## src/rtl/rr_port_arbiter_pkg.sv

```systemverilog
// rr_port_arbiter_pkg
//   Shared constants, FSM state encoding and pointer/rotation helpers for the
//   rotating-priority output-port arbiter. The rotation helpers are written
//   for exactly five ports.
package rr_port_arbiter_pkg;

  localparam int NUM_PORT = 5;
  localparam int PTR_W    = 3;

  typedef enum logic [1:0] {
    ST_IDLE  = 2'd0,
    ST_GRANT = 2'd1,
    ST_LOCK  = 2'd2
  } arbState_t;

  // Explicit mod-5 increment; a plain 3-bit add would walk through 5..7.
  function automatic logic [PTR_W-1:0] inc_mod5(input logic [PTR_W-1:0] p);
    return (p >= 3'd4) ? 3'd0 : p + 3'd1;
  endfunction

  // Port (ptr+k) mod 5 for k = 0..4.
  function automatic logic [PTR_W-1:0] port_of(input logic [PTR_W-1:0] p,
                                               input int k);
    logic [3:0] s;
    s = {1'b0, p} + 4'(k);
    if (s >= 4'd5) s = s - 4'd5;
    return s[PTR_W-1:0];
  endfunction

  // rot[4-k] = req[(ptr+k) mod 5]: the priority port lands on the top bit.
  function automatic logic [NUM_PORT-1:0] rotate5(input logic [NUM_PORT-1:0] req,
                                                  input logic [PTR_W-1:0] p);
    logic [NUM_PORT-1:0] rot;
    rot = '0;
    for (int k = 0; k < NUM_PORT; k++)
      rot[3'(4 - k)] = req[port_of(p, k)];
    return rot;
  endfunction

  // Inverse of rotate5: rot bit 4-k goes back to port (ptr+k) mod 5.
  function automatic logic [NUM_PORT-1:0] unrotate5(input logic [NUM_PORT-1:0] rot,
                                                    input logic [PTR_W-1:0] p);
    logic [NUM_PORT-1:0] vec;
    vec = '0;
    for (int k = 0; k < NUM_PORT; k++)
      vec[port_of(p, k)] = rot[3'(4 - k)];
    return vec;
  endfunction

endpackage

```

## src/rtl/rr_port_arbiter_prio_pick5.sv

```systemverilog
// prio_pick5
//   Combinational fixed-priority picker: one-hot of the highest set bit of a
//   5-bit vector; all-zeros in gives all-zeros out.
//   Ports:
//     in    [4:0]  candidate vector
//     pick  [4:0]  one-hot of the highest set bit of in
module prio_pick5 (
  input  logic [4:0] in,
  output logic [4:0] pick
);

  always_comb begin
    pick = 5'b00000;
    if      (in[4]) pick = 5'b10000;
    else if (in[3]) pick = 5'b01000;
    else if (in[2]) pick = 5'b00100;
    else if (in[1]) pick = 5'b00010;
    else if (in[0]) pick = 5'b00001;
  end

endmodule

```

## src/rtl/rr_port_arbiter.sv

```systemverilog
// rr_port_arbiter
//   Rotating-priority output-port arbiter. Requests are rotated so the current
//   priority port sits at the top bit, a fixed highest-bit picker selects one,
//   and the result is un-rotated into a registered one-hot grant with a
//   valid/ready handshake. A grant can be held across flits with lock; the
//   priority pointer advances past the granted port on each release.
//   Ports:
//     clk          router clock
//     rst_n        asynchronous active-low reset
//     req          per-port requests, sampled only in IDLE
//     req_valid    qualifies req
//     lock         keep the grant after this handshake
//     grant_ready  downstream accepts the grant this cycle
//     grant_valid  registered grant valid
//     grant        registered one-hot granted port
//     grant_idx    registered binary index of the granted port
//     ptr          current priority pointer (0..4)
module rr_port_arbiter #(
  parameter int NUM_PORT = rr_port_arbiter_pkg::NUM_PORT,
  parameter int PTR_W    = rr_port_arbiter_pkg::PTR_W
) (
  input  logic                clk,
  input  logic                rst_n,
  input  logic [NUM_PORT-1:0] req,
  input  logic                req_valid,
  input  logic                lock,
  input  logic                grant_ready,
  output logic                grant_valid,
  output logic [NUM_PORT-1:0] grant,
  output logic [PTR_W-1:0]    grant_idx,
  output logic [PTR_W-1:0]    ptr
);

  import rr_port_arbiter_pkg::*;

  arbState_t           state;
  logic [NUM_PORT-1:0] rotReq;
  logic [NUM_PORT-1:0] rotPick;
  logic [NUM_PORT-1:0] pickGrant;
  logic [PTR_W-1:0]    pickIdx;
  logic                handshake;

  assign rotReq    = rotate5(req, ptr);
  assign pickGrant = unrotate5(rotPick, ptr);
  assign handshake = grant_valid && grant_ready;

  prio_pick5 uPick (
    .in   (rotReq),
    .pick (rotPick)
  );

  // One-hot to binary; pickGrant has at most one bit set.
  always_comb begin
    pickIdx = '0;
    for (int i = 0; i < NUM_PORT; i++)
      if (pickGrant[i]) pickIdx = pickIdx | PTR_W'(i);
  end

  // Output/pointer register stage
  always_ff @(posedge clk or negedge rst_n) begin
    if (!rst_n) begin
      state       <= ST_IDLE;
      grant_valid <= 1'b0;
      grant       <= '0;
      grant_idx   <= '0;
      ptr         <= '0;
    end else begin
      case (state)
        ST_IDLE: begin
          if (req_valid && (req != '0)) begin
            grant       <= pickGrant;
            grant_idx   <= pickIdx;
            grant_valid <= 1'b1;
            state       <= ST_GRANT;
          end
        end
        ST_GRANT, ST_LOCK: begin
          if (handshake) begin
            if (lock) begin
              state <= ST_LOCK;
            end else begin
              // Release: next search starts just past the port we served.
              ptr         <= inc_mod5(grant_idx);
              grant_valid <= 1'b0;
              grant       <= '0;
              state       <= ST_IDLE;
            end
          end
        end
        default: begin
          state       <= ST_IDLE;
          grant_valid <= 1'b0;
          grant       <= '0;
        end
      endcase
    end
  end

endmodule

```

## config.mk

```make
export PLATFORM = ihp-sg13g2
export DESIGN_NAME = rr_port_arbiter
export DESIGN_NICKNAME = d
export VERILOG_FILES = /design/src/rtl/rr_port_arbiter_pkg.sv /design/src/rtl/rr_port_arbiter_prio_pick5.sv /design/src/rtl/rr_port_arbiter.sv
export SDC_FILE = /design/constraint.sdc
export NUM_CORES = 1
export LEC_CHECK = 0
export ABC_AREA = 1
export BUFFER_PORTS_ARGS = -buffer_cell sg13g2_buf_4
export CORE_AREA = 20 20 83 86
export CTS_CLUSTER_SIZE = 5
export DETAILED_ROUTE_END_ITERATION = 6
export DIE_AREA = 0 0 103 106
export PLACE_DENSITY = 0.8
export SYNTH_ARGS = -nofsm -noshare
export SYNTH_HDL_FRONTEND = slang
export SYNTH_SLANG_ARGS = --single-unit
```

## constraint.sdc

```tcl
create_clock -name clk -period 2.5 [get_ports clk]
set_input_delay 0.25 -clock clk [delete_from_list [all_inputs] [get_ports clk]]
set_output_delay 0.25 -clock clk [all_outputs]
set_load 0.02 [all_outputs]
```

==> metrics.cfg, run 1 <==
[global_routing]
grt_max_degree=9
antenna_found_initial=0
grt_pass1_wl_um=6830
grt_usage_pct=5.43
grt_pass1_vias=1169
gr-total-overflow=0

[worst_hold_path]
hold_class=in2async

[synthesis]
yosys_warnings=1
synthesis.nets=190
synth_area_leader_cell=dfrbpq_1
syn_inst=180
synth.most_common_cell=nand2_1
ys_ff_latch=14
seq_area_frac_synth_pct=32.6
netlist_area_um2=2100
yosysTopAreaCellShare_pct=32.6
synth_ff_type=dfrbpq_1
synth.avg_cell_area_um2=11.7
yosysUniqueCellTypes=24
ys_top_cells_by_area=dfrbpq_1, nand2_1, nand3_1
yosys-top-cells-count=nand2_1, inv_1, nand3_1, nor2_1, dfrbpq_1

[timing]
fin_skew_ns=0.000284
max-slew-margin-rel_pct=87.2
period_share_pct=68.6
drv_slew=0
setup_viol=0
finalHoldViolCount=0
timing.fmax_ghz=0.583
worst_slew_pin_slew_ns=0.320
finalCriticalPeriod_ns=1.72
rsz0062_at_grt=false
fin_tns_setup_ns=0
drv_fanout=0
holdWs_ns=0.273

[routing]
route.metal3.wl_um=1710
top_layer=Metal4
dr_total_vias=1159
drc=0
avgRoutedWirePerCell_um=19.5
drtAntennaViolNets=0
wl_metal2_um=2270
routed_wl_um=4020
route.metal4.wl_um=37
avgViaCountPerCell=5.63
drtIter0Drc=74
first_pass_iters=4

[critical_path]
crit_path_start=ptr[2]
slowest_stage=dfrbpq_1
cp_common_cell=nand2_1
crit_path_start_kind=flip-flop
cp-endpoint=grant_idx[2]
crit_type=reg2reg
slowest_delay_ns=0.26
cp.buffers_inverters=1
cp.depth=13
worstPathCellList=buf_1, xor2_1, nand2_1, nand2_1, nand2_1, nand2_1, a21oi_2, nand2_2, nor2b_2, nand2_1, nand3_1, nand2_2, o21ai_1
rr_endpoint=grant_idx[2]
crit_arrival_ns=1.76
rr_worst_depth=13
r2r_start=ptr[2]
timing.critical_path.required_ns=2.55
worstPathMaxFanout=8
end_kind=flip-flop
crit_family=simple AND/OR/NAND/NOR gates
r2r_slack_ns=0.78

[place]
place_congestion=0.492
dp_cells=203
post-dp-hpwl_um=3360
numPortBuffers=21

[clocking]
postCtsSetupBuffers=0
clock_latency_ns=0.17
cts_buffers=3
tritoncts=done
clockBufferDepth=2
htreeDepth=1
cts_sinks=14
clk_pin_slew_ns=0.08
cts_resized=0
hold_buffers=0
root_buffer=buf_2

[finish]
fin_cells=206
fin_util_pct=63.5
regArea_um2=686
nets=218
multiInputGateArea_um2=1210
nFillCells=225
drive_gt1_share_pct=19.4
areaGrowthSynthToFinish_pct=14.0
antenna_cells=0

[run_status]
status=complete, no violations

[power]
power.leakage_uw=0.0947
power_uw=374
power_density_nw_per_um2=156
ir_drop_mv=1.47

[floorplanning]
n_tap_cell=0
boundaryPins=22
rows=16
fp.coreArea_um2=3770
initial_core_util_pct=55.7
die_w_um=103
die_area_um2=10900
die_height_um=106

[run]
max_cap_violations=0

## report_power, final
part	switching [µW]	internal, µW
clock network	43.8	24.2
logic	14.4	10.9
registers	0	281
## placed cells by master, fill, tap and decap left out, drive strengths merged
| cell | netlist | layout |
|---|---|---|
| a21o | 2 | 2 |
| a21oi | 8 | 8 |
| a22oi | 3 | 3 |
| buf | 3 | 29 |
| dfrbpq | 14 | 14 |
| inv | 24 | 24 |
| nand2 | 59 | 59 |
| nand2b | 5 | 5 |
| nand3 | 21 | 21 |
| nand3b | 1 | 1 |
| nand4 | 2 | 2 |
| nor2 | 19 | 19 |
| nor2b | 4 | 4 |
| nor3 | 5 | 5 |
| o21ai | 7 | 7 |
| xnor2 | 2 | 2 |
| xor2 | 1 | 1 |
## state kept, by name, summed over array words and instances, names as in the netlist
signal and cells:
state 2, grant_idx 3, ptr 3, grant_valid 1, grant 5
## worst min-delay path by stage
stage	startpoint	to	cells past startpoint
global route	rst_n	grant[1]	1
finish	rst_n	grant[1]	1
detailed placement	grant[2]	grant[2]	2
floorplan	state[1]	state[1]	2
global placement	grant[0]	grant[0]	2
CTS	rst_n	grant[1]	1
## routing by layer
| metal | vias up | GRT usage [%] |
|---|---|---|
| Metal1 | 635 | - |
| Metal2 | 514 | 15.1 |
| Metal3 | 10 | 7.77 |
| Metal4 | 0 | 0 |
| Metal5 | - | 0 |
## stage by stage
step | instance area [µm²] | setup slack, ns
after floorplan | 2100 | 1.09
after global placement | 2370 | 0.892
after detailed placement | 2370 | 0.837
after CTS | 2400 | 0.804
after global routing | 2400 | 0.602
final | 2400 | 0.785
## area by class of cell
| cell class | count | share of cell area, % |
|---|---|---|
| timing repair buffer | 26 | 14.2 |
| sequential | 14 | 28.6 |
| inverter | 24 | 5.68 |
| clock buffer | 3 | 1.14 |
| multi-input combinational | 139 | 50.3 |
## cells by family after synthesis
| logic type | count (synthesis) | synth area share (%) |
|---|---|---|
| AO/OA/AOI/OAI | 20 | 9.49 |
| buffers and inverters | 27 | 10.0 |
| flip-flops | 14 | 32.6 |
| AND/OR/NAND/NOR | 116 | 45.8 |
| XOR/XNOR | 3 | 2.07 |
(Power assumes the default switching activity.)
==> run 2, diff against run 1 <==
ABC_AREA = 0   (was 1)
CORE_AREA = unset   (was 20 20 83 86)
CORE_MARGIN = 20   (was unset)
CORE_UTILIZATION = 52   (was unset)
DIE_AREA = unset   (was 0 0 103 106)
clock period = 1.5 ns   (was 2.5 ns; I/O delays follow)
==> metrics.cfg, run 2 <==
[critical_path]
worstPathCellList=mux2_1, mux2_1, a221oi_1, nand3b_1, a221oi_1, o21ai_1, o21ai_1  ; was buf_1, xor2_1, nand2_1, nand2_1, nand2_1, nand2_1, a21oi_2, nand2_2, nor2b_2, nand2_1, nand3_1, nand2_2, o21ai_1
r2r_slack_ns=0.07  ; was 0.78 ns
worstPathMaxFanout=8  ; unchanged
end_kind=flip-flop  ; unchanged
crit_path_start_kind=flip-flop  ; unchanged
crit_path_start=ptr[1]  ; was ptr[2]
timing.critical_path.required_ns=1.55  ; was 2.55 ns
crit_type=reg2reg  ; unchanged
rr_endpoint=grant_idx[2]  ; unchanged
crit_family=compound AO/OA/AOI/OAI gates  ; was simple AND/OR/NAND/NOR gates
cp.buffers_inverters=0  ; was 1
cp-endpoint=grant_idx[2]  ; unchanged
crit_arrival_ns=1.48  ; was 1.76 ns
r2r_start=ptr[1]  ; was ptr[2]
rr_worst_depth=7  ; was 13
cp.depth=7  ; was 13
slowest_delay_ns=0.25  ; was 0.26 ns
slowest_stage=dfrbpq_2  ; was dfrbpq_1

[global_routing]
grt_pass1_vias=1377  ; was 1169
grt_usage_pct=6.83  ; was 5.43%
grt_pass1_wl_um=8480  ; was 6830 µm
antenna_found_initial=0  ; unchanged
grt_max_degree=9  ; unchanged
gr-total-overflow=0  ; unchanged

[timing]
rsz0062_at_grt=true  ; was false
drv_slew=0  ; unchanged
setup_viol=0  ; unchanged
fin_skew_ns=0.00278  ; was 0.000284 ns
timing.fmax_ghz=0.698  ; was 0.583 GHz
max-slew-margin-rel_pct=83.5  ; was 87.2%
worst_slew_pin_slew_ns=0.413  ; was 0.320 ns
fin_tns_setup_ns=0  ; unchanged
drv_fanout=0  ; unchanged
period_share_pct=95.6  ; was 68.6%
finalCriticalPeriod_ns=1.43  ; was 1.72 ns
finalHoldViolCount=0  ; unchanged

[routing]
drtAntennaViolNets=0  ; unchanged
drc=0  ; unchanged
first_pass_iters=4  ; unchanged
avgViaCountPerCell=6.66  ; was 5.63
avgRoutedWirePerCell_um=25.8  ; was 19.5 µm
dr_total_vias=1351  ; was 1159
routed_wl_um=5240  ; was 4020 µm
drtIter0Drc=185  ; was 74

[synthesis]
ys_top_cells_by_area=dfrbpq_1, o21ai_1, mux2_1  ; was dfrbpq_1, nand2_1, nand3_1
yosys_warnings=1  ; unchanged
netlist_area_um2=2200  ; was 2100 µm²
yosysTopAreaCellShare_pct=31.2  ; was 32.6%
synth.avg_cell_area_um2=14.4  ; was 11.7 µm²
ys_ff_latch=14  ; unchanged
synth_area_leader_cell=dfrbpq_1  ; unchanged
synth.most_common_cell=o21ai_1  ; was nand2_1
synthesis.nets=163  ; was 190
yosys-top-cells-count=o21ai_1, dfrbpq_1, nor2_1  ; was nand2_1, inv_1, nand3_1, nor2_1, dfrbpq_1
seq_area_frac_synth_pct=31.2  ; was 32.6%
synth_ff_type=dfrbpq_1  ; unchanged
syn_inst=153  ; was 180
yosysUniqueCellTypes=31  ; was 24

[clocking]
clockBufferDepth=2  ; unchanged
root_buffer=buf_2  ; unchanged
tritoncts=done  ; unchanged
cts_buffers=3  ; unchanged
htreeDepth=1  ; unchanged
clock_latency_ns=0.18  ; was 0.17 ns
cts_sinks=14  ; unchanged
hold_buffers=0  ; unchanged
clk_pin_slew_ns=0.08  ; about the same

[finish]
nets=215  ; was 218
drive_gt1_share_pct=21.2  ; was 19.4%
fin_util_pct=68.1  ; was 63.5%
antenna_cells=0  ; unchanged
mostFrequentLayoutCells=buf_1, buf_4, o21ai_1  ; was nand2_1, inv_1, nand3_1, buf_4, nor2_1
reg_top3=grant: 5 flops, grant_idx: 3 flops, ptr: 3 flops  ; unchanged
largest_register_ff_count=5  ; unchanged
fin_cells=203  ; was 206
top_register=grant  ; unchanged
final_common_cell=buf_1  ; was nand2_1
areaGrowthSynthToFinish_pct=21.5  ; was 14.0%

[floorplanning]
die_area_um2=11000  ; was 10900 µm²
rows=16  ; unchanged
n_tap_cell=0  ; unchanged
die_height_um=105  ; was 106 µm
initial_core_util_pct=56.1  ; was 55.7%
fp.coreArea_um2=3920  ; was 3770 µm²
die_w_um=105  ; was 103 µm
boundaryPins=22  ; unchanged

[power]
power_uw=2440  ; was 374 µW
ir_drop_mv=13.7  ; was 1.47 mV
power_density_nw_per_um2=916  ; was 156 nW/µm²
power.leakage_uw=0.0945  ; was 0.0947 µW

[run]
max_cap_violations=0  ; unchanged

[place]
place_congestion=0.487  ; was 0.492
post-dp-hpwl_um=4080  ; was 3360 µm
numPortBuffers=21  ; unchanged
dp_cells=191  ; was 203

[run_status]
status=complete, no violations  ; unchanged

[worst_hold_path]
hold_class=in2async  ; unchanged

## run 2: cell types whose count changed after synthesis, sizes merged, moves of 5 or more
cell	delta
and2	+5
a22oi	+5
nor2b	+6
nor2	-7
mux2	+8
nand3	-15
a221oi	+7
nand2	-51
inv	-16
o21ai	+10
## run 2: per-stage QoR
step	area, µm²	worst slack, ns	hold WS [ns]
5_1_grt	2670	-0.0333	0.161
3_3_place_gp	2540	0.0795	0.275
2_1_floorplan	2200	0.116	0.247
3_5_place_dp	2540	0.0131	0.281
6_report	2670	0.0667	0.173
4_1_cts	2570	0.0198	0.141
## run 2: how the worst min path moves through the flow
stage                  start        to  slack [ns]  cells past startpoint
floorplan              rst_n  grant[0]        0.25                      0
global placement    grant[4]  grant[4]        0.27                      2
detailed placement  grant[4]  grant[4]        0.28                      2
CTS                     lock  state[1]        0.14                      3
global route            lock  state[1]        0.16                      3
finish                 rst_n  grant[0]        0.17                      1
## run 2: power breakdown
group          switching (µW)  internal [µW]  total, µW
combinational             770            716       1490
clock                    73.8           40.4        114
sequential                111            732        843
## run 2: cell type report
type | instances | area [µm²]
clock buffers | 3 | 27.2
multi-input cells | 124 | 1330
flip-flops and latches | 14 | 691
repair buffers | 54 | 572
fillers | 197 | 1250
inverters | 8 | 45.4
## run 2: cell families after synthesis
| family | after synthesis | synth area share, % |
|---|---|---|
| simple gates | 69 | 29.6 |
| mux | 8 | 6.61 |
| xor+xnor | 2 | 1.32 |
| compound gates | 45 | 22.0 |
| buf+inv | 15 | 9.33 |
| flops | 14 | 31.2 |
## run 2: what timing repair did
action                     in CTS  in global routing
setup endpoints to repair       4                  8
setup buffers                   0                  9
pin swaps                       1                  9
resized for setup               1                  8
## run 2: per-layer routing
| layer | vias up | global-route usage (%) | wire length [µm] |
|---|---|---|---|
| Metal1 | 668 | - | - |
| Metal2 | 620 | 18.0 | 2720 |
| Metal3 | 63 | 10.3 | 2220 |
| Metal4 | 0 | 0.135 | 296 |
| Metal5 | - | 0 | 0 |
==> run 3, diff against run 2 <==
PLACE_DENSITY = 0.83   (was 0.8)
==> metrics.cfg, run 3 (same netlist as run 2, synthesis figures left out) <==
[run_status]
status=complete, no violations  ; unchanged

[finish]
largest_register_ff_count=5  ; unchanged
top_register=grant  ; unchanged
mostFrequentLayoutCells=buf_1, buf_4, o21ai_1  ; unchanged
fin_area_um2=2630  ; was 2670 µm²
drive_gt1_share_pct=20.1  ; was 21.2%
nets=211  ; was 215
final_common_cell=buf_1  ; unchanged
fin_util_pct=67.2  ; was 68.1%
reg_top3=grant: 5 flops, grant_idx: 3 flops, ptr: 3 flops  ; unchanged
fin_cells=199  ; was 203
antenna_cells=0  ; unchanged
areaGrowthSynthToFinish_pct=19.8  ; was 21.5%
nFillCells=198  ; was 197

[timing]
timing.fmax_ghz=0.705  ; was 0.698 GHz
finalWorstSetupSlack_ns=0.0807  ; was 0.0667 ns
drv_fanout=0  ; unchanged
period_share_pct=94.6  ; was 95.6%
setup_viol=0  ; unchanged
drv_slew=0  ; unchanged
finalHoldViolCount=0  ; unchanged
finalCriticalPeriod_ns=1.42  ; was 1.43 ns
fin_skew_ns=0.00295  ; was 0.00278 ns
max-slew-margin-rel_pct=87.4  ; was 83.5%
worst_slew_pin_slew_ns=0.316  ; was 0.413 ns

[clocking]
cts_buffers=3  ; unchanged
clockBufferDepth=2  ; unchanged
tritoncts=done  ; unchanged
hold_buffers=0  ; unchanged
cts_sinks=14  ; unchanged
clk_pin_slew_ns=0.08  ; about the same
htreeDepth=1  ; unchanged
clock_latency_ns=0.18  ; about the same
root_buffer=buf_2  ; unchanged

[floorplanning]
boundaryPins=22  ; unchanged
die_area_um2=11000  ; unchanged
rows=16  ; unchanged
fp.coreArea_um2=3920  ; unchanged
n_tap_cell=0  ; unchanged
initial_core_util_pct=56.1  ; unchanged
die_w_um=105  ; unchanged
die_height_um=105  ; unchanged

[run]
max_cap_violations=0  ; unchanged

[critical_path]
worstPathCellList=buf_8, o21ai_1, a221oi_1, nand2b_1, a21oi_1, a221oi_1, and2_1, a22oi_1  ; was mux2_1, mux2_1, a221oi_1, nand3b_1, a221oi_1, o21ai_1, o21ai_1
crit_path_start_kind=flip-flop  ; unchanged
crit_arrival_ns=1.49  ; was 1.48 ns
end_kind=flip-flop  ; unchanged
timing.critical_path.required_ns=1.57  ; was 1.55 ns
slowest_delay_ns=0.25  ; about the same
crit_family=compound AO/OA/AOI/OAI gates  ; unchanged
cp.buffers_inverters=1  ; was 0
crit_type=reg2reg  ; unchanged
cp_common_cell=a221oi_1
slowest_stage=a221oi_1  ; was dfrbpq_2
worstPathMaxFanout=8  ; unchanged

[global_routing]
grt_usage_pct=6.96  ; was 6.83%
grt_pass1_vias=1342  ; was 1377
grt_max_degree=9  ; unchanged
gr-total-overflow=0  ; unchanged
grt_pass1_wl_um=8530  ; was 8480 µm
antenna_found_initial=0  ; unchanged

[place]
dp_cells=192  ; was 191
place_ws_ns=0.0466  ; was 0.0131 ns
place_area_um2=2550  ; was 2540 µm²
place_congestion=0.511  ; was 0.487
post-dp-hpwl_um=4100  ; was 4080 µm
numPortBuffers=21  ; unchanged

[power]
ir_drop_mv=8.28  ; was 13.7 mV
power_density_nw_per_um2=914  ; was 916 nW/µm²
internal_power_uw=1460  ; was 1490 µW
seq_power_share_pct=34.6  ; was 34.5%
p_sw_share_pct=39.4  ; was 39.1%
power_uw=2410  ; was 2440 µW
p_sw_uw=948  ; was 955 µW
clockPowerShare_pct=4.8  ; was 4.7%
power.leakage_uw=0.0971  ; was 0.0945 µW
p_comb_share_pct=60.6  ; was 60.8%

[routing]
avgViaCountPerCell=6.91  ; was 6.66
routed_wl_um=5180  ; was 5240 µm
dr_total_vias=1375  ; was 1351
first_pass_iters=4  ; unchanged
drtIter0Drc=149  ; was 185
drtAntennaViolNets=0  ; unchanged
drc=0  ; unchanged
avgRoutedWirePerCell_um=26.0  ; was 25.8 µm

[worst_hold_path]
hold_class=in2reg  ; was in2async

## run 3: changes by cell type in the layout (fill, tap and decap cells not counted), sizes merged
cell / change
buf: -4
## run 3: tightest hold or removal path: cells and delay by family
| family | cells | cell delay, ns |
|---|---|---|
| compound gates | 1 | 0.05 |
| buf+inv | 1 | 0.06 |
| simple gates | 1 | 0.04 |
## run 3: path summary, 6_finish.rpt
| check | from | endpoint | slack (ns) | cells past startpoint |
|---|---|---|---|---|
| setup / recovery | ptr[2] | grant_idx[1] | 0.08 | 8 |
| hold / removal | lock | state[1] | 0.14 | 3 |
| setup reg to reg | ptr[2] | grant_idx[1] | 0.08 | 8 |
| hold reg to reg | grant[2] | grant[2] | 0.31 | 2 |
| max in group asynchronous | rst_n | grant[0] | 1.01 | 2 |
| min in group asynchronous | rst_n | state[1] | 0.17 | 1 |
## run 3: power groups by stage
stage	Combinational [µW]	Sequential [µW]	Clock [µW]
finish	1460	833	117
global route	1600	846	133
CTS	1390	826	118
detailed placement	1370	841	0
global placement	1340	831	0
floorplan	912	892	0
## run 3: metrics by stage
stage	hold slack [ns]	TNS, ns
after floorplan	0.247	0
after detailed placement	0.284	0
final	0.139	0
after global routing	0.125	-0.104
after CTS	0.136	0
after global placement	0.275	0
## run 3: cell type report
cell class / count / area, µm² / area share, %
Clock buffer: 3 / 27.2 / 1.03
Multi-Input combinational cell: 124 / 1320 / 50.2
Inverter: 8 / 45.4 / 1.72
Sequential cell: 14 / 691 / 26.3
Timing Repair Buffer: 50 / 546 / 20.7
## run 3: timing repair
item | 4_1_cts | 5_1_grt
endpoints found under the setup margin | 1 | 8
gates cloned | 0 | 0
pin swaps | 1 | 7
gates resized for setup | 0 | 7
setup buffers | 1 | 3
## run 3: metal layers
layer   vias up  share of wire (%)  wire length, µm  GRT usage, %
Metal1      665                  -                -             -
Metal2      611                 52             2670          19.2
Metal3       99                 39             2010          9.50
Metal4        0                9.6              497         0.585
Metal5        -                  0                0             0
